This design was run with a modified .lib file in place of the original IHP SG13G2 PDK's. Gate delays, capacitances and power were changed (see the excerpt below), so these are not the results of the original IHP SG13G2. The PDK's .lef, .gds and wire RC files are unchanged.

<file path="src/rtl/alu_muldiv_seq.sv">
`default_nettype none
// ============================================================================
// Module   : alu_muldiv_seq
// Brief    : 16-bit unsigned MUL / DIVU sequencer that borrows a shared
//            combinational ALU (shift-add multiply, restoring divide).
//            Define NLP_MULDIV_DIV_EN to build the divide datapath.
// Revision : 1.0 - initial release
// ============================================================================
module alu_muldiv_seq (
   input  logic        i_clk,
   input  logic        i_rst,
   input  logic        i_start,
   input  logic        i_op,
   input  logic [15:0] i_op_a,
   input  logic [15:0] i_op_b,
   output logic        o_busy,
   output logic        o_done,
   output logic [15:0] o_result_lo,
   output logic [15:0] o_result_hi,
   output logic        o_err,
   output logic [5:0]  o_alu_ctrl,
   output logic [15:0] o_alu_a,
   output logic [15:0] o_alu_b,
   output logic        o_alu_carry,
   input  logic [15:0] i_alu_data,
   input  logic [3:0]  i_alu_flag
);

   typedef enum logic [1:0] {
      S_IDLE = 2'd0,
      S_RUN  = 2'd1,
      S_DONE = 2'd2
   } state_t;

   localparam logic [5:0] C_ALU_PASS  = 6'h00;
   localparam logic [5:0] C_ALU_ADD   = 6'h0A;
   localparam logic [5:0] C_ALU_SUB   = 6'h09;
   localparam logic [3:0] C_LAST_ITER = 4'd15;

   state_t      r_state;
   logic [3:0]  r_cnt;
   logic [15:0] r_opnd;
   logic [15:0] r_hi;
   logic [15:0] r_lo;
   logic        r_busy;
   logic        r_done;
   logic        r_err;
   logic [15:0] r_res_lo;
   logic [15:0] r_res_hi;

   logic        w_run;
   logic        w_carry;
   logic [16:0] w_mul_sum;
   logic [15:0] w_mul_hi;
   logic [15:0] w_mul_lo;
   logic [15:0] w_nxt_hi;
   logic [15:0] w_nxt_lo;
   logic        w_unused_flags;

   assign w_run          = (r_state == S_RUN);
   assign w_carry        = i_alu_flag[3];
   assign w_unused_flags = &{1'b0, i_alu_flag[2:0]};

   // {acc_hi, mq} shifts right as one 33-bit value with the adder carry on top
   assign w_mul_sum = r_lo[0] ? {w_carry, i_alu_data} : {1'b0, r_hi};
   assign w_mul_hi  = w_mul_sum[16:1];
   assign w_mul_lo  = {w_mul_sum[0], r_lo[15:1]};

`ifdef NLP_MULDIV_DIV_EN
   logic        r_op;
   logic [16:0] w_div_t;
   logic        w_div_ok;
   logic [15:0] w_div_hi;
   logic [15:0] w_div_lo;

   // t[16] set means the partial remainder already exceeds 16 bits
   assign w_div_t  = {r_hi, r_lo[15]};
   assign w_div_ok = w_div_t[16] | ~w_carry;
   assign w_div_hi = w_div_ok ? i_alu_data : w_div_t[15:0];
   assign w_div_lo = {r_lo[14:0], w_div_ok};

   assign w_nxt_hi   = r_op ? w_div_hi : w_mul_hi;
   assign w_nxt_lo   = r_op ? w_div_lo : w_mul_lo;
   assign o_alu_ctrl = !w_run ? C_ALU_PASS : (r_op ? C_ALU_SUB : C_ALU_ADD);
   assign o_alu_a    = !w_run ? 16'h0000 : (r_op ? w_div_t[15:0] : r_hi);
`else
   assign w_nxt_hi   = w_mul_hi;
   assign w_nxt_lo   = w_mul_lo;
   assign o_alu_ctrl = w_run ? C_ALU_ADD : C_ALU_PASS;
   assign o_alu_a    = w_run ? r_hi : 16'h0000;
`endif

   assign o_alu_b     = w_run ? r_opnd : 16'h0000;
   assign o_alu_carry = 1'b0;

   always_ff @(posedge i_clk or posedge i_rst) begin
      if (i_rst) begin
         r_state  <= S_IDLE;
         r_cnt    <= 4'd0;
         r_opnd   <= 16'h0000;
         r_hi     <= 16'h0000;
         r_lo     <= 16'h0000;
         r_busy   <= 1'b0;
         r_done   <= 1'b0;
         r_err    <= 1'b0;
         r_res_lo <= 16'h0000;
         r_res_hi <= 16'h0000;
`ifdef NLP_MULDIV_DIV_EN
         r_op     <= 1'b0;
`endif
      end else begin
         case (r_state)
            S_IDLE: begin
               if (i_start) begin
                  r_cnt  <= 4'd0;
                  r_busy <= 1'b1;
                  r_err  <= 1'b0;
                  r_hi   <= 16'h0000;
`ifdef NLP_MULDIV_DIV_EN
                  r_op   <= i_op;
                  r_opnd <= i_op ? i_op_b : i_op_a;
                  r_lo   <= i_op ? i_op_a : i_op_b;
                  if (i_op && (i_op_b == 16'h0000)) begin
                     r_state  <= S_DONE;
                     r_done   <= 1'b1;
                     r_err    <= 1'b1;
                     r_res_lo <= 16'hFFFF;
                     r_res_hi <= i_op_a;
                  end else begin
                     r_state <= S_RUN;
                  end
`else
                  r_opnd <= i_op_a;
                  r_lo   <= i_op_b;
                  if (i_op) begin
                     r_state  <= S_DONE;
                     r_done   <= 1'b1;
                     r_err    <= 1'b1;
                     r_res_lo <= 16'h0000;
                     r_res_hi <= 16'h0000;
                  end else begin
                     r_state <= S_RUN;
                  end
`endif
               end
            end
            S_RUN: begin
               r_hi  <= w_nxt_hi;
               r_lo  <= w_nxt_lo;
               r_cnt <= r_cnt + 4'd1;
               if (r_cnt == C_LAST_ITER) begin
                  r_state  <= S_DONE;
                  r_done   <= 1'b1;
                  r_res_hi <= w_nxt_hi;
                  r_res_lo <= w_nxt_lo;
               end
            end
            S_DONE: begin
               r_state <= S_IDLE;
               r_done  <= 1'b0;
               r_busy  <= 1'b0;
            end
            default: begin
               r_state <= S_IDLE;
               r_done  <= 1'b0;
               r_busy  <= 1'b0;
            end
         endcase
      end
   end

   assign o_busy      = r_busy;
   assign o_done      = r_done;
   assign o_err       = r_err;
   assign o_result_lo = r_res_lo;
   assign o_result_hi = r_res_hi;

endmodule
`default_nettype wire

</file>
<file path="config.mk">
export PLATFORM = ihp-sg13g2
export DESIGN_NAME = alu_muldiv_seq
export DESIGN_NICKNAME = d
export VERILOG_FILES = /design/src/rtl/alu_muldiv_seq.sv
export SDC_FILE = /design/constraint.sdc
export NUM_CORES = 1
export LEC_CHECK = 0
export BUFFER_PORTS_ARGS = -buffer_cell sg13g2_buf_1
export CAP_MARGIN = 20
export CORE_ASPECT_RATIO = 0.5
export CORE_MARGIN = 20
export CORE_UTILIZATION = 35
export DETAILED_ROUTE_END_ITERATION = 12
export GPL_TIMING_DRIVEN = 0
export LIB_FILES = /design/modified/sg13g2_stdcell_typ_1p20V_25C.lib
export PLACE_DENSITY = 0.68
export SLEW_MARGIN = 20
export SYNTH_ARGS = -nofsm -noshare
export SYNTH_HDL_FRONTEND = slang
export SYNTH_SLANG_ARGS = --single-unit
</file>
<file path="constraint.sdc">
create_clock -name i_clk -period 1.7 [get_ports i_clk]
set_input_delay 0.085 -clock i_clk [delete_from_list [all_inputs] [get_ports i_clk]]
set_output_delay 0.085 -clock i_clk [all_outputs]
set_load 0.02 [all_outputs]
</file>
<file path="ihp-sg13g2_excerpts/config.mk">
# Some lines of ihp-sg13g2/config.mk
# The design's config.mk overrides what is set with ?=.
export DONT_USE_CELLS += \
sg13g2_lgcp_1 \
sg13g2_sighold \
sg13g2_slgcp_1 \
sg13g2_dfrbp_2
export MIN_ROUTING_LAYER    ?= Metal2
export MAX_ROUTING_LAYER    ?= Metal5
</file>
<file path="ihp-sg13g2_excerpts/tech.lef">
# Some lines of ihp-sg13g2/lef/sg13g2_tech.lef
LAYER Metal1
  TYPE ROUTING ;
  DIRECTION HORIZONTAL ;
  PITCH 0.42 ;
  WIDTH 0.16 ;
END Metal1
LAYER Metal2
  TYPE ROUTING ;
  DIRECTION VERTICAL ;
  PITCH 0.48 ;
  WIDTH 0.20 ;
END Metal2
LAYER Metal3
  TYPE ROUTING ;
  DIRECTION HORIZONTAL ;
  PITCH 0.42 ;
  WIDTH 0.20 ;
END Metal3
LAYER Metal4
  TYPE ROUTING ;
  DIRECTION VERTICAL ;
  PITCH 0.48 ;
  WIDTH 0.20 ;
END Metal4
LAYER Metal5
  TYPE ROUTING ;
  DIRECTION HORIZONTAL ;
  PITCH 0.42 ;
  WIDTH 0.20 ;
END Metal5
# Some lines of ihp-sg13g2/lef/sg13g2_stdcell.lef
SITE CoreSite
  CLASS CORE ;
  SIZE 0.48 BY 3.78 ;
END CoreSite
</file>
<file path="ihp-sg13g2_excerpts/setRC.tcl">
# Some lines of ihp-sg13g2/setRC.tcl
# Resistance in kohm and capacitance in pF, per um of wire. Final timing uses extracted values instead.
set_layer_rc -layer Metal2 -resistance 2.53519E-03 -capacitance 1.69121E-04
set_layer_rc -layer Metal3 -resistance 1.54329E-03 -capacitance 1.82832E-04
set_layer_rc -layer Metal4 -resistance 6.31424E-04 -capacitance 1.66454E-04
set_layer_rc -layer Metal5 -resistance 6.84051E-04 -capacitance 8.57431E-05
set_wire_rc -signal -resistance 2.07259E-03 -capacitance 1.73072E-04
set_wire_rc -clock -resistance 2.48603E-03 -capacitance 1.44812E-04
</file>
<file path="ihp-sg13g2_excerpts/modified/cells.lib">
/* modified .lib: these are not the original PDK's values */
/* An excerpt, not the whole library; the values are the modified ones that the flow read. It holds,
   for a selection of cell families, the type with the most total area after synthesis (run 1). It
   also covers part of the worst setup path after layout (run 1). Delay tables are given for some
   arcs of that path, cut to the rows and columns near its slews and loads. Further tables are
   examples, with their first few index points only. Everything else is left out. */
/* /design/modified/sg13g2_stdcell_typ_1p20V_25C.lib (modified) */
library (sg13g2_stdcell_typ_1p20V_25C) {
  delay_model : table_lookup;
  capacitive_load_unit (1,pf);
  leakage_power_unit : "1pW";
  time_unit : "1ns";
  voltage_unit : "1V";
  input_threshold_pct_fall : 50;
  input_threshold_pct_rise : 50;
  nom_voltage : 1.2;
  output_threshold_pct_fall : 50;
  output_threshold_pct_rise : 50;
  slew_lower_threshold_pct_fall : 20;
  slew_lower_threshold_pct_rise : 20;
  slew_upper_threshold_pct_fall : 80;
  slew_upper_threshold_pct_rise : 80;
  power_lut_template (POWER_7x7ds1) {
    variable_1 : input_transition_time;
    variable_2 : total_output_net_capacitance;
  }
  lu_table_template (TIMING_DELAY_7x7ds1) {
    variable_1 : input_net_transition;
    variable_2 : total_output_net_capacitance;
  }
  power_lut_template (passive_POWER_7x1ds1) {
    variable_1 : input_transition_time;
  }
  cell (sg13g2_a21o_1) {
    area : 12.7008;
    cell_leakage_power : 177.292;
    pin (X) {
      direction : "output";
      function : "((A1*A2)+B1)";
      timing () {
        related_pin : "A1";
        timing_sense : positive_unate;
        timing_type : combinational;
        cell_rise (TIMING_DELAY_7x7ds1) {
          index_1 ("0.0186, 0.0966, 0.174");
          index_2 ("0.001, 0.0234");
          values ( \
            "0.0428074, 0.0802738", \
            "0.0618208, 0.0993533", \
            "0.0752955, 0.113423" \
          );
        }
      }
    }
    pin (A1) {
      direction : "input";
      capacitance : 0.00309804;
    }
    pin (A2) {
      direction : "input";
      capacitance : 0.00320037;
    }
    pin (B1) {
      direction : "input";
      capacitance : 0.00300006;
    }
  }
  cell (sg13g2_and2_1) {
    area : 9.072;
    cell_leakage_power : 158.251;
    pin (X) {
      direction : "output";
      function : "(A*B)";
      timing () {
        related_pin : "B";
        timing_sense : positive_unate;
        timing_type : combinational;
        cell_rise (TIMING_DELAY_7x7ds1) {
          index_1 ("0.0186, 0.0966, 0.174");
          index_2 ("0.001, 0.0234, 0.039");
          values ( \
            "0.0623607, 0.122942, 0.161301", \
            "0.0895682, 0.150844, 0.189253", \
            "0.108117, 0.170447, 0.208906" \
          );
        }
      }
      internal_power () {
        related_pin : "B";
        rise_power (POWER_7x7ds1) {
          index_1 ("0.0186, 0.0966, 0.174");
          index_2 ("0.001, 0.0234");
          values ( \
            "0.00444992, 0.00467911", \
            "0.00430952, 0.00451469", \
            "0.00428395, 0.00445497" \
          );
        }
      }
    }
    pin (A) {
      direction : "input";
      capacitance : 0.0029748;
    }
    pin (B) {
      direction : "input";
      capacitance : 0.00296726;
    }
  }
  cell (sg13g2_buf_1) {
    area : 7.2576;
    cell_leakage_power : 90.4599;
    pin (X) {
      direction : "output";
      function : "A";
      timing () {
        related_pin : "A";
        timing_sense : positive_unate;
        timing_type : combinational;
        cell_rise (TIMING_DELAY_7x7ds1) {
          index_1 ("0.0186, 0.0966, 0.174, 0.3294");
          index_2 ("0.0234, 0.039, 0.0648");
          values ( \
            "0.0703421, 0.0969235, 0.1408", \
            "0.0910291, 0.117654, 0.161461", \
            "0.104175, 0.130749, 0.17463", \
            "0.123649, 0.150173, 0.193856" \
          );
        }
      }
    }
    pin (A) {
      direction : "input";
      capacitance : 0.00251236;
    }
  }
  cell (sg13g2_dfrbpq_1) {
    area : 48.9888;
    cell_leakage_power : 469.675;
    pin (Q) {
      direction : "output";
      function : "IQ";
      timing () {
        related_pin : "CLK";
        timing_sense : non_unate;
        timing_type : rising_edge;
        cell_rise (TIMING_DELAY_7x7ds1) {
          index_1 ("0.0186, 0.0966");
          index_2 ("0.039, 0.0648, 0.108");
          values ( \
            "0.156274, 0.198678, 0.269208", \
            "0.178849, 0.221041, 0.291618" \
          );
        }
      }
    }
    pin (CLK) {
      direction : "input";
      capacitance : 0.00307434;
      internal_power () {
        rise_power (passive_POWER_7x1ds1) {
          index_1 ("0.0186, 0.0966");
          values ( \
            "0.00773276, 0.00746235" \
          );
        }
      }
    }
    pin (D) {
      direction : "input";
      capacitance : 0.00157578;
    }
    pin (RESET_B) {
      direction : "input";
      capacitance : 0.00564619;
    }
    ff (IQ,IQN) {
      clear : "RESET_B'";
      clocked_on : "CLK";
      next_state : "D";
    }
  }
  cell (sg13g2_inv_1) {
    area : 5.4432;
    cell_leakage_power : 58.593;
    pin (Y) {
      direction : "output";
      function : "!(A)";
      timing () {
        related_pin : "A";
        timing_sense : negative_unate;
        timing_type : combinational;
        cell_rise (TIMING_DELAY_7x7ds1) {
          index_1 ("0.0186, 0.0966");
          index_2 ("0.039, 0.0648, 0.108");
          values ( \
            "0.119167, 0.185549, 0.296582", \
            "0.160278, 0.226874, 0.338007" \
          );
        }
      }
    }
    pin (A) {
      direction : "input";
      capacitance : 0.0040431;
    }
  }
  cell (sg13g2_mux2_1) {
    area : 18.144;
    cell_leakage_power : 325.167;
    pin (X) {
      direction : "output";
      function : "(!S*A0)+(S*A1)";
      timing () {
        related_pin : "A0";
        timing_sense : positive_unate;
        timing_type : combinational;
        cell_rise (TIMING_DELAY_7x7ds1) {
          index_1 ("0.0186, 0.0966, 0.174");
          index_2 ("0.001, 0.0234, 0.039");
          values ( \
            "0.0668757, 0.126655, 0.16423", \
            "0.0969375, 0.156998, 0.194655", \
            "0.117394, 0.178211, 0.215989" \
          );
        }
      }
      internal_power () {
        related_pin : "S";
        rise_power (POWER_7x7ds1) {
          index_1 ("0.0186, 0.0966, 0.174");
          index_2 ("0.001, 0.0234, 0.039");
          values ( \
            "0.00707988, 0.00737675, 0.0073982", \
            "0.00700864, 0.00729045, 0.007336", \
            "0.0069843, 0.00721089, 0.00725894" \
          );
        }
      }
    }
    pin (A0) {
      direction : "input";
      capacitance : 0.00367033;
    }
    pin (A1) {
      direction : "input";
      capacitance : 0.00380769;
    }
    pin (S) {
      direction : "input";
      capacitance : 0.00666641;
    }
  }
  cell (sg13g2_nand2_1) {
    area : 7.2576;
    cell_leakage_power : 96.6823;
    pin (Y) {
      direction : "output";
      function : "!(A*B)";
    }
    pin (A) {
      direction : "input";
      capacitance : 0.00343426;
    }
    pin (B) {
      direction : "input";
      capacitance : 0.00354396;
    }
  }
  cell (sg13g2_nand2b_1) {
    area : 9.072;
    pin (Y) {
      direction : "output";
      function : "!(!A_N*B)";
      timing () {
        related_pin : "B";
        timing_sense : negative_unate;
        timing_type : combinational;
        cell_fall (TIMING_DELAY_7x7ds1) {
          index_1 ("0.0966, 0.174, 0.3294");
          index_2 ("0.001, 0.0234");
          values ( \
            "0.0489353, 0.134373", \
            "0.0603407, 0.159065", \
            "0.075206, 0.199816" \
          );
        }
      }
    }
    pin (A_N) {
      direction : "input";
      capacitance : 0.00266819;
    }
    pin (B) {
      direction : "input";
      capacitance : 0.00360019;
    }
  }
  cell (sg13g2_nor2_1) {
    area : 7.2576;
    cell_leakage_power : 87.8989;
    pin (Y) {
      direction : "output";
      function : "!(A+B)";
      timing () {
        related_pin : "A";
        timing_sense : negative_unate;
        timing_type : combinational;
        cell_rise (TIMING_DELAY_7x7ds1) {
          index_1 ("0.0186, 0.0966, 0.174");
          index_2 ("0.001, 0.0234");
          values ( \
            "0.0285246, 0.117584", \
            "0.0446152, 0.138747", \
            "0.0533582, 0.157213" \
          );
        }
      }
    }
    pin (A) {
      direction : "input";
      capacitance : 0.00282783;
    }
    pin (B) {
      direction : "input";
      capacitance : 0.00271473;
    }
  }
  cell (sg13g2_o21ai_1) {
    area : 9.072;
    cell_leakage_power : 121.574;
    pin (Y) {
      direction : "output";
      function : "!((A1+A2)*B1)";
      timing () {
        related_pin : "A1";
        timing_sense : negative_unate;
        timing_type : combinational;
        cell_rise (TIMING_DELAY_7x7ds1) {
          index_1 ("0.0186, 0.0966, 0.174");
          index_2 ("0.001, 0.0234");
          values ( \
            "0.0574837, 0.192319", \
            "0.0819995, 0.220188", \
            "0.0979402, 0.244038" \
          );
        }
      }
    }
    pin (A1) {
      direction : "input";
      capacitance : 0.00310183;
    }
    pin (A2) {
      direction : "input";
      capacitance : 0.00307335;
    }
    pin (B1) {
      direction : "input";
      capacitance : 0.00295286;
    }
  }
  cell (sg13g2_or2_1) {
    area : 9.072;
    cell_leakage_power : 179.236;
    pin (X) {
      direction : "output";
      function : "(A+B)";
      timing () {
        related_pin : "A";
        timing_sense : positive_unate;
        timing_type : combinational;
        cell_rise (TIMING_DELAY_7x7ds1) {
          index_1 ("0.0186, 0.0966, 0.174");
          index_2 ("0.001, 0.0234");
          values ( \
            "0.0462207, 0.10032", \
            "0.0766949, 0.131223", \
            "0.0963475, 0.151588" \
          );
        }
      }
    }
    pin (A) {
      direction : "input";
      capacitance : 0.00323406;
    }
    pin (B) {
      direction : "input";
      capacitance : 0.00300923;
    }
  }
  cell (sg13g2_tielo) {
    area : 7.2576;
    cell_leakage_power : 65.3682;
    pin (L_LO) {
      direction : "output";
      function : "0";
    }
  }
  cell (sg13g2_xnor2_1) {
    area : 14.5152;
    cell_leakage_power : 208.401;
    pin (Y) {
      direction : "output";
      function : "!(A^B)";
      timing () {
        related_pin : "A";
        timing_sense : non_unate;
        timing_type : combinational;
        cell_rise (TIMING_DELAY_7x7ds1) {
          index_1 ("0.0186, 0.0966, 0.174");
          index_2 ("0.001, 0.0234");
          values ( \
            "0.0543961, 0.186415", \
            "0.0819378, 0.218583", \
            "0.0990472, 0.246367" \
          );
        }
      }
    }
    pin (A) {
      direction : "input";
      capacitance : 0.00573423;
    }
    pin (B) {
      direction : "input";
      capacitance : 0.00519008;
    }
  }
}
</file>
(results with the modified .lib)
* Word level (Yosys, flattened, before mapping) *
Cells that the tools add are included.

operators by class
  add/subtract/negate cells = 1
  eq/ne operators = 5
  mux-type cells = 27
  bitwise logic cells = 1
  reduce and logical (&&, ||, !) cells = 8

operators with widths
  cell                   count
  $mux W16               8
  $pmux W16 S2           4
  $mux W17               1
  $mux W4                2
  $pmux W4 S2            1
  $reduce_and A2 Y1      4
  $mux W2                3
  $mux W1                5
  $add A4 B1 Y4 const B  1
  $eq A4 B4 Y1 const B   1
  $ne A2 B2 Y1 const B   2
  $pmux W1 S2            2
  $pmux W2 S2            1
  $reduce_and A4 Y1      1
  $reduce_and A3 Y1      1
  $eq A2 B1 Y1 const B   1
  $logic_not A2 Y1       1
  $ne A2 B1 Y1 const B   1
  $reduce_bool A2 Y1     1
  $not A1 Y1             1

word-level totals
  flip-flop bits (word level) = 89
  output and inout bits = 74

* Depth between registers and ports, before layout *
Gate-level depths: netlist (run 1).

  word-level depth = 3
  depth in mapped cells = 7

* Least setup slack after synthesis (run 1) *
OpenSTA, ideal clock, no wires.

  kind = reg-to-reg
  start point = reg r_state[1]
  end point = reg r_lo[0]
  library setup time = 0.071 ns
  data arrival time = 0.609 ns
  data required time = 1.629 ns
  path slack = 1.020 ns
  stages on the path, launching flop included = 6
  path buffers = 2
  period minus slack after synthesis = 0.680 ns
  path through = dfrbpq_1 nand2b_1 buf_4 buf_2 mux2_1 mux2_1

between the ends
  longest elaborated chain between the ends = 3
  elaborated cells between the ends (all ways) = 6

ends and longest elaborated chain
  element                                                       line  RTL
  from (decl)                                                   40    state_t r_state;
  from (signal assigned)                                        98    r_state <= S_IDLE;
  from (signal assigned)                                        136   r_state <= S_DONE;
  from (signal assigned)                                        142   r_state <= S_RUN;
  $eq A2 B1 Y1 or $logic_not A2 Y1 (tied branches)              112   case (r_state)
  $reduce_bool A2 Y1 (no line) or $ne A2 B2 Y1 (tied branches)  -
  $reduce_and A2 Y1 (no line)                                   -
  to (signal assigned)                                          134   r_lo <= i_op_b;
  to (signal assigned)                                          149   r_lo <= w_nxt_lo;
  to (decl)                                                     44    logic [15:0] r_lo;

Parallel ways exist; a longest one is shown, timed or not.
A chain may end at the register's enable or synchronous reset.

* Worst setup path after layout (run 1) *
  start point = reg r_state[0]
  end point = out o_alu_a[0]

between the ends
  longest elaborated chain between the ends = 2

ends and longest elaborated chain
  element       line  RTL
  $eq A2 B1 Y1  60    assign w_run = (r_state == S_RUN);
  $mux W16      90    assign o_alu_a = w_run ? r_hi : 16'h0000;
  to (decl)     22    output logic [15:0] o_alu_a,

No other way between the ends.

* The excerpt's cells in the synthesized netlist (run 1) *
cells by type
  cell type                     count  total area (um^2)
  dfrbpq_1                      89     4360.0
  mux2_1                        64     1161.2
  and2_1                        47     426.4
  nand2_1                       41     297.6
  o21ai_1                       25     226.8
  a21o_1                        17     215.9
  inv_1                         23     125.2
  buf_1                         15     108.9
  nand2b_1                      2      18.1
  or2_1                         2      18.1
  nor2_1                        2      14.5
  xnor2_1                       1      14.5
  tielo                         1      7.3
  types not in the excerpt (8)  41     465.7
  all cells                     370    7460.2

* Worst setup path after layout (run 1), arc by arc *
Loads are pin plus wire capacitance. Wire resistance can move a delay away from a plain table lookup.

start of the path
  kind = reg-to-output
  launch clock arrival = 0.1699 ns

arcs
  cell type  timing arc  transitions   wire delay to the input (ns)  slew at the input (ns)  output load (pF)  cell delay (ns)
  dfrbpq_1   CLK to Q    rise to rise  0.0000                        0.0156                  0.0406            0.1576
  nand2b_1   B to Y      rise to fall  0.0008                        0.1002                  0.0105            0.0860
  inv_1      A to Y      fall to rise  0.0001                        0.0629                  0.0486            0.1669
  buf_1      A to X      rise to rise  0.0007                        0.1872                  0.0331            0.1221
  buf_1      A to X      rise to rise  0.0001                        0.0861                  0.0484            0.1301
  and2_1     B to X      rise to rise  0.0014                        0.1233                  0.0033            0.1022
  buf_1      A to X      rise to rise  0.0000                        0.0258                  0.0280            0.0796

at the end point
  data arrival time = 1.0184 ns
  data required time = 1.6150 ns
  path slack = 0.5966 ns

(results with the modified .lib)
==> results of run 1 <==
worst max-delay path, stage by stage, from the launching register on:
cell and delay [ns]:
sg13g2_dfrbpq_1 0.16, sg13g2_nand2b_1 0.09, sg13g2_inv_1 0.17, sg13g2_buf_1 0.12
sg13g2_buf_1 0.13, sg13g2_and2_1 0.10, sg13g2_buf_1 0.08
layout make-up:
| cell class | instances | area, um^2 |
|---|---|---|
| fillers | 1173 | 10800 |
| flip-flops and latches | 89 | 4360 |
| multi-input cells | 227 | 2660 |
| repair buffers | 157 | 1140 |
| clock buffers | 24 | 813 |
| plain buffers | 30 | 305 |
| inverters | 23 | 125 |
| tie cells | 5 | 36.3 |
sequential cells by signal, summed over array words and instances, names as in the netlist:
register and flops:
o_result_hi 16, o_result_lo 16, r_hi 16, r_lo 16, r_opnd 16, r_cnt 4, r_state 2, o_busy 1
o_done 1, o_err 1
report_power, final:
group / internal (uW) / switching, uW
Sequential: 2630 / 320
Clock: 1300 / 706
Combinational: 795 / 1210
through the flow:
| stage | total power, uW | hold slack, ns | instance area (um^2) | std cells |
|---|---|---|---|---|
| final | 6960 | 0.0364 | 9440 | 555 |
| after global routing | 7320 | 0.0320 | 9440 | 555 |
| after CTS | 7040 | 0.0279 | 9440 | 555 |
| after detailed placement | 4990 | 0.168 | 8630 | 531 |
| after global placement | 4820 | 0.166 | 8370 | 495 |
| after floorplan | 4280 | 0.144 | 7490 | 374 |
per-layer routing:
| layer | global-route usage (%) | routed length (um) | vias up |
|---|---|---|---|
| Metal3 | 9.86 | 6840 | 62 |
| Metal5 | 0 | 20 | - |
| Metal1 | - | - | 1666 |
| Metal4 | 0.298 | 526 | 2 |
| Metal2 | 17.2 | 9870 | 1432 |
cells in the final DEF, fill, tap and decap left out:
master             n
sg13g2_a21o_1     17
sg13g2_a21oi_1     3
sg13g2_a22oi_1    17
sg13g2_and2_1     47
sg13g2_buf_1     172
sg13g2_buf_16     16
sg13g2_buf_2      16
sg13g2_buf_4       3
sg13g2_buf_8       4
sg13g2_dfrbpq_1   89
sg13g2_inv_1      23
sg13g2_mux2_1     64
sg13g2_nand2_1    41
sg13g2_nand2b_1    2
sg13g2_nand3_1     4
sg13g2_nand4_1     1
sg13g2_nor2_1      2
sg13g2_nor2_2      1
sg13g2_o21ai_1    25
sg13g2_or2_1       2
sg13g2_tielo       5
sg13g2_xnor2_1     1
cells by family (layout without fill, tap and decap cells):
group	Yosys count	after routing	synth area share, %
xor+xnor	1	1	0.195
simple gates	100	100	11.2
other cells	1	5	0.0973
mux	64	64	15.6
buf+inv	53	234	5.76
flops	89	89	58.4
compound gates	62	62	8.77
final timing paths:
kind                                                    to  depth (start not counted)                       start  slack (ns)
worst min-delay path                r_state[0]$_DFFE_PP0P_                          2                        i_op        0.04
worst max-delay path                            o_alu_a[0]                          6      r_state[0]$_DFFE_PP0P_        0.60
max in group asynchronous             r_hi[10]$_DFFE_PP0P_                          5                       i_rst        1.19
worst max register to register         r_lo[6]$_DFFE_PP0P_                          7      r_state[1]$_DFFE_PP0P_        0.67
worst min register to register  o_result_lo[3]$_DFFE_PP0P_                          1  o_result_lo[3]$_DFFE_PP0P_        0.17
min in group asynchronous            r_opnd[2]$_DFFE_PP0P_                          3                       i_rst        0.15
==> flow_summary.rst, run 1 <==
.. list-table::
   :header-rows: 1

   * - Metric
     - Value
   * - Run status
     - finished, violations left
   * - Required time reported for the critical path endpoint
     - 1.62 ns
   * - Start-to-end type of the worst setup path
     - flip-flop to output port
   * - Growth of design area from synthesis to finish
     - 26.6%
   * - Proportion of layout cells with a drive suffix above 1
     - 7.21%
   * - Post-route worst setup slack
     - 0.597 ns
   * - Unrepaired setup endpoints after global routing
     - no
   * - TritonCTS clock tree
     - built
   * - Number of buffers inserted to repair setup after CTS
     - 0
   * - Residual overflow from global routing
     - 0
   * - First-pass GRT wire length
     - 25500 um
   * - Clock transition at path regs
     - 0.02 ns
   * - H-tree lvl count
     - 4
   * - Overall global routing resource usage
     - 6.57%
   * - Worst slew margin relative to its limit
     - 88.9%
   * - Die extent in y
     - 143 um
   * - Worst slack at placement
     - 0.650 ns
   * - Leakage power
     - 0.811 uW
   * - Initial cell density of the core
     - 36.9%
   * - Tap cell count
     - 0
   * - Highest clock rate
     - 906 MHz
   * - Critical path fanouts, max
     - 8
   * - Average wire per cell in the routed design
     - 31.1 um
   * - Width of the chip
     - 246 um
   * - Area of the die
     - 35300 um^2
   * - Share of synthesized area occupied by flip-flops and latches
     - 58.4%
   * - Post-synthesis instance area
     - 7460 um^2
   * - Remaining routing DRC violations
     - 0
   * - Row Count
     - 26
   * - Final #Nets
     - 606
   * - Detail Placement HPWL
     - 13900 um
   * - Number of global-route vias before repair
     - 3454
   * - Number of buffers added on ports
     - 121
   * - Layout Utilization
     - 46.7%
   * - Mean instance size in the synthesized netlist
     - 20.2 um^2
   * - Cell at the root of the clock tree
     - sg13g2_buf_8
   * - Nature of the critical path endpoint
     - output port
   * - Via count
     - 3162
   * - Synth Warn #
     - 1
   * - Pin count of the biggest net entering global routing
     - 17
   * - Violated checks
     - fanout limit
   * - Total detailed-routing wirelength
     - 17300 um
   * - Most used standard cells in the synthesized netlist
     - 89 x sg13g2_dfrbpq_1, 64 x sg13g2_mux2_1, 47 x sg13g2_and2_1
   * - Primary flip-flop cell chosen by synthesis mapping
     - sg13g2_dfrbpq_1
   * - Detailed Route Iter0 Violations
     - 166
   * - Setup Viol. Count Final
     - 0
   * - Period minus WS final
     - 1.10 ns
   * - Total count of max-transition violations in the final report
     - 0
   * - Cells resized by post-CTS repair
     - 0
   * - Initial antenna violation count
     - 0
   * - Transition time at the pin with the least slew margin
     - 0.279 ns
   * - Core footprint
     - 20200 um^2
   * - Arrival time of data at the critical path endpoint
     - 1.02 ns
   * - Worst setup skew after layout
     - 0.00763 ns
   * - Final clock period utilization by the worst path
     - 64.9%
   * - Hold WC Path Type
     - primary input to flip-flop
   * - Final TNS setup
     - 0 ns
   * - Quantity of hold-fixing buffers added after cts
     - 0
   * - Worst-skew pair later-pin latency
     - 0.18 ns
   * - Reported max-cap violation count
     - 0
   * - Most repeated cell in the gate-level netlist after synthesis
     - sg13g2_dfrbpq_1
   * - Cell types occupying the most area after synthesis
     - sg13g2_dfrbpq_1 58%, sg13g2_mux2_1 16%, sg13g2_and2_1 5.7%, sg13g2_nand2_1 4.0%, sg13g2_o21ai_1 3.0%
   * - #FFs+latches synth
     - 89
   * - Final Hold Viols
     - 0
   * - Peak VDD IR
     - 6.32 mV
   * - Clk sinks
     - 89
   * - Top cell type by total area after synthesis
     - sg13g2_dfrbpq_1
   * - Post-Synthesis Cells
     - 370
   * - ANT cells
     - 0
   * - Max-fanout violation count
     - 1
   * - Post-detailed-route via-to-cell ratio
     - 5.70
   * - Number of top-level design ports
     - 130
   * - Number of CTS-inserted buffers
     - 17
   * - Count of cell types in the netlist
     - 21
   * - Maximum buffer depth of the clock tree
     - 2
   * - Power per cell area
     - 738 nW/um^2
   * - Remaining antenna violation count after routing
     - 0
   * - Drt first pass iters
     - 4
   * - Critical Path Source Type
     - flip-flop
   * - Fraction of synthesized cell area taken by the top area cell type
     - 58.4%
   * - Final estimated routing congestion in global placement
     - 0.484
(Power assumes the default switching activity.)
==> run 2: changes to the inputs <==
- clock period: 1.7 -> 0.95 ns (I/O delays scaled with it)
(results with the modified .lib)
==> run 2 against run 1 <==
  * Highest routed layer is now Metal4
  * Worst hold slack lost 0.025 ns
  * Sequential share of layout area shrank 0.78 points
  * Via count grew 0.22%
  * First-iteration DRC count grew 19%
  * Clock-buffer cell count is the same
  * Design area grew 1.7%
  * Critical path depth grew 1
  * The flow still finishes with violations (fanout limit)
==> flow_summary.rst, run 2 (synthesis gave the netlist of run 1 again) <==
.. list-table::
   :header-rows: 1

   * - Metric
     - Value
   * - Run status
     - finished, violations left
   * - Violated checks
     - fanout limit
   * - Overall global routing resource usage
     - 6.56%
   * - Detail Placement HPWL
     - 13900 um
   * - Nature of the critical path endpoint
     - flip-flop
   * - Row Count
     - 26
   * - Start-to-end type of the worst setup path
     - flip-flop to flip-flop
   * - Post-place instance area
     - 8630 um^2
   * - Leakage power
     - 0.796 uW
   * - Reported max-cap violation count
     - 0
   * - Critical Path Source Type
     - flip-flop
   * - Detailed Route Iter0 Violations
     - 197
   * - H-tree lvl count
     - 4
   * - Critical path fanouts, max
     - 8
   * - Total detailed-routing wirelength
     - 17400 um
   * - Final clock period utilization by the worst path
     - 93.2%
   * - Max-fanout violation count
     - 1
   * - Power per cell area
     - 1310 nW/um^2
   * - Remaining antenna violation count after routing
     - 0
   * - Highest clock rate
     - 1130 MHz
   * - Arrival time of data at the critical path endpoint
     - 0.99 ns
   * - Drt first pass iters
     - 4
   * - Total count of max-transition violations in the final report
     - 0
   * - TritonCTS clock tree
     - built
   * - Remaining routing DRC violations
     - 0
   * - Footprint of the multi-input gates
     - 2670 um^2
   * - Tap cell count
     - 0
   * - Average wire per cell in the routed design
     - 30.9 um
   * - Worst-skew pair later-pin latency
     - 0.18 ns
   * - ANT cells
     - 0
   * - Top library cells by usage in the layout, fill and taps aside
     - 160 x sg13g2_buf_1, 89 x sg13g2_dfrbpq_1, 64 x sg13g2_mux2_1
   * - Setup Viol. Count Final
     - 0
   * - Cell area after layout
     - 9610 um^2
   * - Worst setup skew after layout
     - 0.00692 ns
   * - Core footprint
     - 20200 um^2
   * - Hold WC Path Type
     - primary input to flip-flop
   * - Clk sinks
     - 89
   * - Number of top-level design ports
     - 130
   * - Post-detailed-route via-to-cell ratio
     - 5.63
   * - Pin count of the biggest net entering global routing
     - 17
   * - Final estimated routing congestion in global placement
     - 0.486
   * - Growth of design area from synthesis to finish
     - 28.7%
   * - Initial cell density of the core
     - 36.9%
   * - Final TNS setup
     - 0 ns
   * - Area of all sequential standard cells
     - 4360 um^2
   * - Unrepaired setup endpoints after global routing
     - yes
   * - First-pass GRT wire length
     - 25200 um
   * - Proportion of layout cells with a drive suffix above 1
     - 10.1%
   * - Via count
     - 3169
   * - Area of the die
     - 35300 um^2
   * - Number of CTS-inserted buffers
     - 17
   * - Required time reported for the critical path endpoint
     - 1.06 ns
   * - Die extent in y
     - 143 um
   * - Residual overflow from global routing
     - 0
   * - Final Hold Viols
     - 0
   * - Width of the chip
     - 246 um
   * - Transition time at the pin with the least slew margin
     - 0.199 ns
   * - Cell at the root of the clock tree
     - sg13g2_buf_8
   * - Count of filler cells inserted in the layout
     - 1192
   * - Number of buffers added on ports
     - 121
   * - Period minus WS final
     - 0.886 ns
   * - Worst slew margin relative to its limit
     - 92.1%
   * - Smallest hold slack
     - 0.0110 ns
   * - Number of global-route vias before repair
     - 3376
   * - Peak VDD IR
     - 13.6 mV
   * - Final #Nets
     - 614
   * - Most common cell after layout, fill and taps aside
     - sg13g2_buf_1
   * - Maximum buffer depth of the clock tree
     - 2
   * - Initial antenna violation count
     - 0
   * - Clock transition at path regs
     - 0.02 ns
run 2: where the power goes:
part	internal [uW]	total (uW)	switching (uW)
combinational	1520	3700	2180
sequential	4710	5280	567
clock	2320	3600	1280
run 2: critical path, stage by stage (launching register included):
cell and delay [ns]:
sg13g2_dfrbpq_1 0.15, sg13g2_nand2b_2 0.10, sg13g2_buf_4 0.06, sg13g2_buf_2 0.09
sg13g2_buf_2 0.08, sg13g2_buf_4 0.08, sg13g2_mux2_1 0.14, sg13g2_mux2_1 0.10
run 2: repair_timing:
item                                   4_1_cts  5_1_grt
setup endpoints to repair                   46       52
gates resized for setup                      7       12
gates cloned                                 0        0
setup buffers                                2        0
pin swaps                                    1        0
hold buffers                                 4        2
endpoints found under the hold margin        4        2
run 2: path summary, 6_finish.rpt:
path                       cells past startpoint                    endpoint  slack [ns]                  startpoint
max                                            7         r_lo[6]$_DFFE_PP0P_        0.06      r_state[1]$_DFFE_PP0P_
max in group asynchronous                      5         r_hi[9]$_DFFE_PP0P_        0.48                       i_rst
max reg2reg                                    7         r_lo[6]$_DFFE_PP0P_        0.06      r_state[1]$_DFFE_PP0P_
min in group asynchronous                      3       r_opnd[0]$_DFFE_PP0P_        0.11                       i_rst
min                                            2      r_opnd[11]$_DFFE_PP0P_        0.01                  i_op_a[11]
min reg2reg                                    1  o_result_lo[5]$_DFFE_PP0P_        0.17  o_result_lo[5]$_DFFE_PP0P_
run 2: routing by layer:
layer	vias up	GRT usage [%]	wire (um)
Metal5	-	0	0
Metal4	0	0.207	616
Metal3	70	9.51	6880
Metal2	1418	17.7	9890
Metal1	1681	-	-
run 2: final cells by class:
cell class              count  share of cell area [%]
flip-flops and latches     89                    45.4
multi-input cells         227                    27.8
repair buffers            165                    13.4
clock buffers              24                    8.46
plain buffers              30                    3.21
inverters                  23                    1.34
tie cells                   5                   0.378
run 2: per-stage QoR:
stage,cells,power [uW],setup WS (ns),util [%]
floorplan,374,7660,0.0382,-
global placement,495,8590,-0.289,41.4
detailed placement,531,8910,-0.0842,42.6
CTS,561,12600,0.0111,47.1
global route,563,13200,-0.00139,47.5
finish,563,12600,0.0645,47.5
==> run 3: changes to the inputs <==
- PLACE_DENSITY: 0.68 -> 0.66
- clock period: 0.95 -> 1.1 ns (I/O delays scaled with it)
(results with the modified .lib)
==> run 3 against run 2 <==
  * The flow still finishes with violations (fanout limit)
  * Maximum frequency is 11% lower
  * Sequential share of layout area is 0.36 points higher
  * Clock-buffer cell count stayed put
  * Critical path type unchanged
==> flow_summary.rst, run 3 (synthesis gave the netlist of run 1 again) <==
.. list-table::
   :header-rows: 1

   * - Metric
     - Value
   * - Average wire per cell in the routed design
     - 31.3 um
   * - Growth of design area from synthesis to finish
     - 27.7%
   * - Detail Placement HPWL
     - 14100 um
   * - First-pass GRT wire length
     - 26100 um
   * - Run status
     - finished, violations left
   * - Period minus WS final
     - 1.00 ns
   * - Initial cell density of the core
     - 36.9%
   * - Number of global-route vias before repair
     - 3509
   * - Cell at the root of the clock tree
     - sg13g2_buf_8
   * - Nature of the critical path endpoint
     - flip-flop
   * - Number of top-level design ports
     - 130
   * - Required time reported for the critical path endpoint
     - 1.20 ns
   * - Combinational group share of total power
     - 28.8%
   * - Smallest hold slack
     - 0.0126 ns
   * - Most common cell after layout, fill and taps aside
     - sg13g2_buf_1
   * - Via count
     - 3207
   * - Core footprint
     - 20200 um^2
   * - Internal power consumption
     - 7320 uW
   * - Proportion of power drawn by the clock network
     - 28.8%
   * - Remaining antenna violation count after routing
     - 0
   * - End point of the worst hold path
     - r_opnd[5]$_DFFE_PP0P_
   * - Most frequent cell on the critical path
     - sg13g2_buf_1
   * - TritonCTS clock tree
     - built
   * - Worst setup skew after layout
     - 0.00594 ns
   * - Detailed Route Iter0 Violations
     - 173
   * - Register-to-register setup slack
     - 0.1 ns
   * - Residual overflow from global routing
     - 0
   * - Highest clock rate
     - 1000 MHz
   * - Setup Viol. Count Final
     - 0
   * - Final estimated routing congestion in global placement
     - 0.483
   * - Worst-skew pair later-pin latency
     - 0.18 ns
   * - Overall global routing resource usage
     - 6.71%
   * - Endpoint of the lowest-slack register-to-register path
     - o_result_hi[4]$_DFFE_PP0P_
   * - Cell-by-cell listing of the critical path
     - nand2b_1 > buf_4 > buf_1 > nor2_2 > buf_4 > buf_1 > buf_8 > buf_1 > o21ai_1
   * - Maximum buffer depth of the clock tree
     - 2
   * - Remaining routing DRC violations
     - 0
   * - Leakage power
     - 0.804 uW
   * - Critical Path Source Type
     - flip-flop
   * - Area of the die
     - 35300 um^2
   * - Violated checks
     - fanout limit
   * - Initial antenna violation count
     - 0
   * - Die extent in y
     - 143 um
   * - Critical path fanouts, max
     - 8
   * - H-tree lvl count
     - 4
   * - Post-detailed-route via-to-cell ratio
     - 5.71
   * - Path depth of the worst reg2reg path
     - 9
   * - Hold WC Path Type
     - primary input to flip-flop
   * - Transition time at the pin with the least slew margin
     - 0.207 ns
   * - Start-to-end type of the worst setup path
     - flip-flop to flip-flop
   * - Worst slack at placement
     - 0.0463 ns
   * - Peak VDD IR
     - 10.1 mV
   * - Final #Nets
     - 613
   * - Drt first pass iters
     - 4
   * - Total count of max-transition violations in the final report
     - 0
   * - Final clock period utilization by the worst path
     - 90.9%
   * - Net switching power
     - 3450 uW
   * - Tap cell count
     - 0
   * - Number of buffers added on ports
     - 121
   * - Count of filler cells inserted in the layout
     - 1186
   * - Critical register-to-register path startpoint
     - r_state[0]$_DFFE_PP0P_
   * - Critical Path Slowest Stage Cell
     - sg13g2_dfrbpq_1
   * - Unrepaired setup endpoints after global routing
     - no
   * - Reported max-cap violation count
     - 0
   * - Width of the chip
     - 246 um
   * - Pin count of the biggest net entering global routing
     - 17
   * - Hold Crit Depth
     - 2
   * - Power per cell area
     - 1130 nW/um^2
   * - Max-fanout violation count
     - 1
   * - Max incr delay on CP
     - 0.15 ns
   * - Proportion of layout cells with a drive suffix above 1
     - 8.01%
   * - Clock transition at path regs
     - 0.02 ns
   * - Arrival time of data at the critical path endpoint
     - 1.10 ns
   * - ANT cells
     - 0
   * - Worst slew margin relative to its limit
     - 91.8%
   * - Layout Utilization
     - 47.1%
   * - Switching power as a share of total power
     - 32.0%
   * - Proportion of power drawn by flip-flops and latches
     - 42.4%
   * - Total detailed-routing wirelength
     - 17600 um
   * - Hold path startpoint
     - i_op_a[5]
   * - Clk sinks
     - 89
   * - Number of CTS-inserted buffers
     - 17
   * - Top library cells by usage in the layout, fill and taps aside
     - 173 x sg13g2_buf_1, 89 x sg13g2_dfrbpq_1, 64 x sg13g2_mux2_1
   * - Row Count
     - 26
   * - Post-route worst setup slack
     - 0.0998 ns
   * - Final Hold Viols
     - 0
run 3: changes by cell type in the layout (fill, tap and decap cells not counted):
cell,previous run,this run
sg13g2_nand2b_1,1,2
sg13g2_buf_2,27,19
sg13g2_nand2b_2,1,0
sg13g2_dlygate4sd3_1,6,3
sg13g2_buf_4,6,3
sg13g2_buf_1,160,173
run 3: area by class of cell:
class / count / area [um^2] / share of cell area [%]
Sequential cell: 89 / 4360 / 45.8
Inverter: 23 / 129 / 1.35
Clock buffer: 24 / 813 / 8.53
Buffer: 30 / 305 / 3.20
Multi-Input combinational cell: 227 / 2660 / 28.0
Tie cell: 5 / 36.3 / 0.381
Timing Repair Buffer: 164 / 1220 / 12.8
run 3: layer usage:
metal / global-route usage (%) / wire (um) / vias up
Metal1: - / - / 1684
Metal2: 18.4 / 10100 / 1462
Metal3: 9.63 / 6940 / 61
Metal4: 0 / 541 / 0
Metal5: 0 / 0 / -
run 3: repair_timing:
| item | in CTS | in global routing |
|---|---|---|
| setup buffers | 0 | 3 |
| setup endpoints to repair | 0 | 35 |
| gates resized for setup | 0 | 3 |
| hold buffers | 1 | 2 |
| endpoints found under the hold margin | 1 | 2 |
run 3: worst max-delay path by stage:
stage	start	to	slack, ns	cells after the start
6_report	r_state[0]$_DFFE_PP0P_	o_result_hi[4]$_DFFE_PP0P_	0.1	9
5_1_grt	r_state[0]$_DFFE_PP0P_	o_alu_a[0]	0.01	6
2_1_floorplan	i_rst	o_busy$_DFFE_PP0P_	0.18	1
4_1_cts	r_state[0]$_DFFE_PP0P_	o_alu_a[14]	0.01	6
3_3_place_gp	i_rst	o_result_hi[4]$_DFFE_PP0P_	-0.14	2
3_5_place_dp	r_cnt[1]$_DFFE_PP0P_	o_result_hi[5]$_DFFE_PP0P_	0.05	7
run 3: power by group through the flow:
stage / sequential, uW / combinational [uW] / clock, uW
2_1_floorplan: 4480 / 2130 / 0
3_3_place_gp: 4550 / 2880 / 0
3_5_place_dp: 4570 / 3110 / 0
4_1_cts: 4560 / 3130 / 3140
5_1_grt: 4640 / 3420 / 3250
6_report: 4560 / 3100 / 3100
run 3: per-stage QoR:
step | area, um^2 | power, uW | TNS, ns | instances
6_report | 9530 | 10800 | 0 | 562
3_3_place_gp | 8370 | 7440 | -11.35 | 495
5_1_grt | 9530 | 11300 | 0 | 562
4_1_cts | 9470 | 10800 | 0 | 557
3_5_place_dp | 8640 | 7680 | 0 | 532
2_1_floorplan | 7490 | 6610 | 0 | 374
run 3: critical path, delay by kind of cell, from the launching register on:
kind / cells / cell delay [ns]
buffers and inverters: 6 / 0.53
AND/OR/NAND/NOR: 2 / 0.16
flip-flops: 1 / 0.15
AO/OA/AOI/OAI: 1 / 0.08
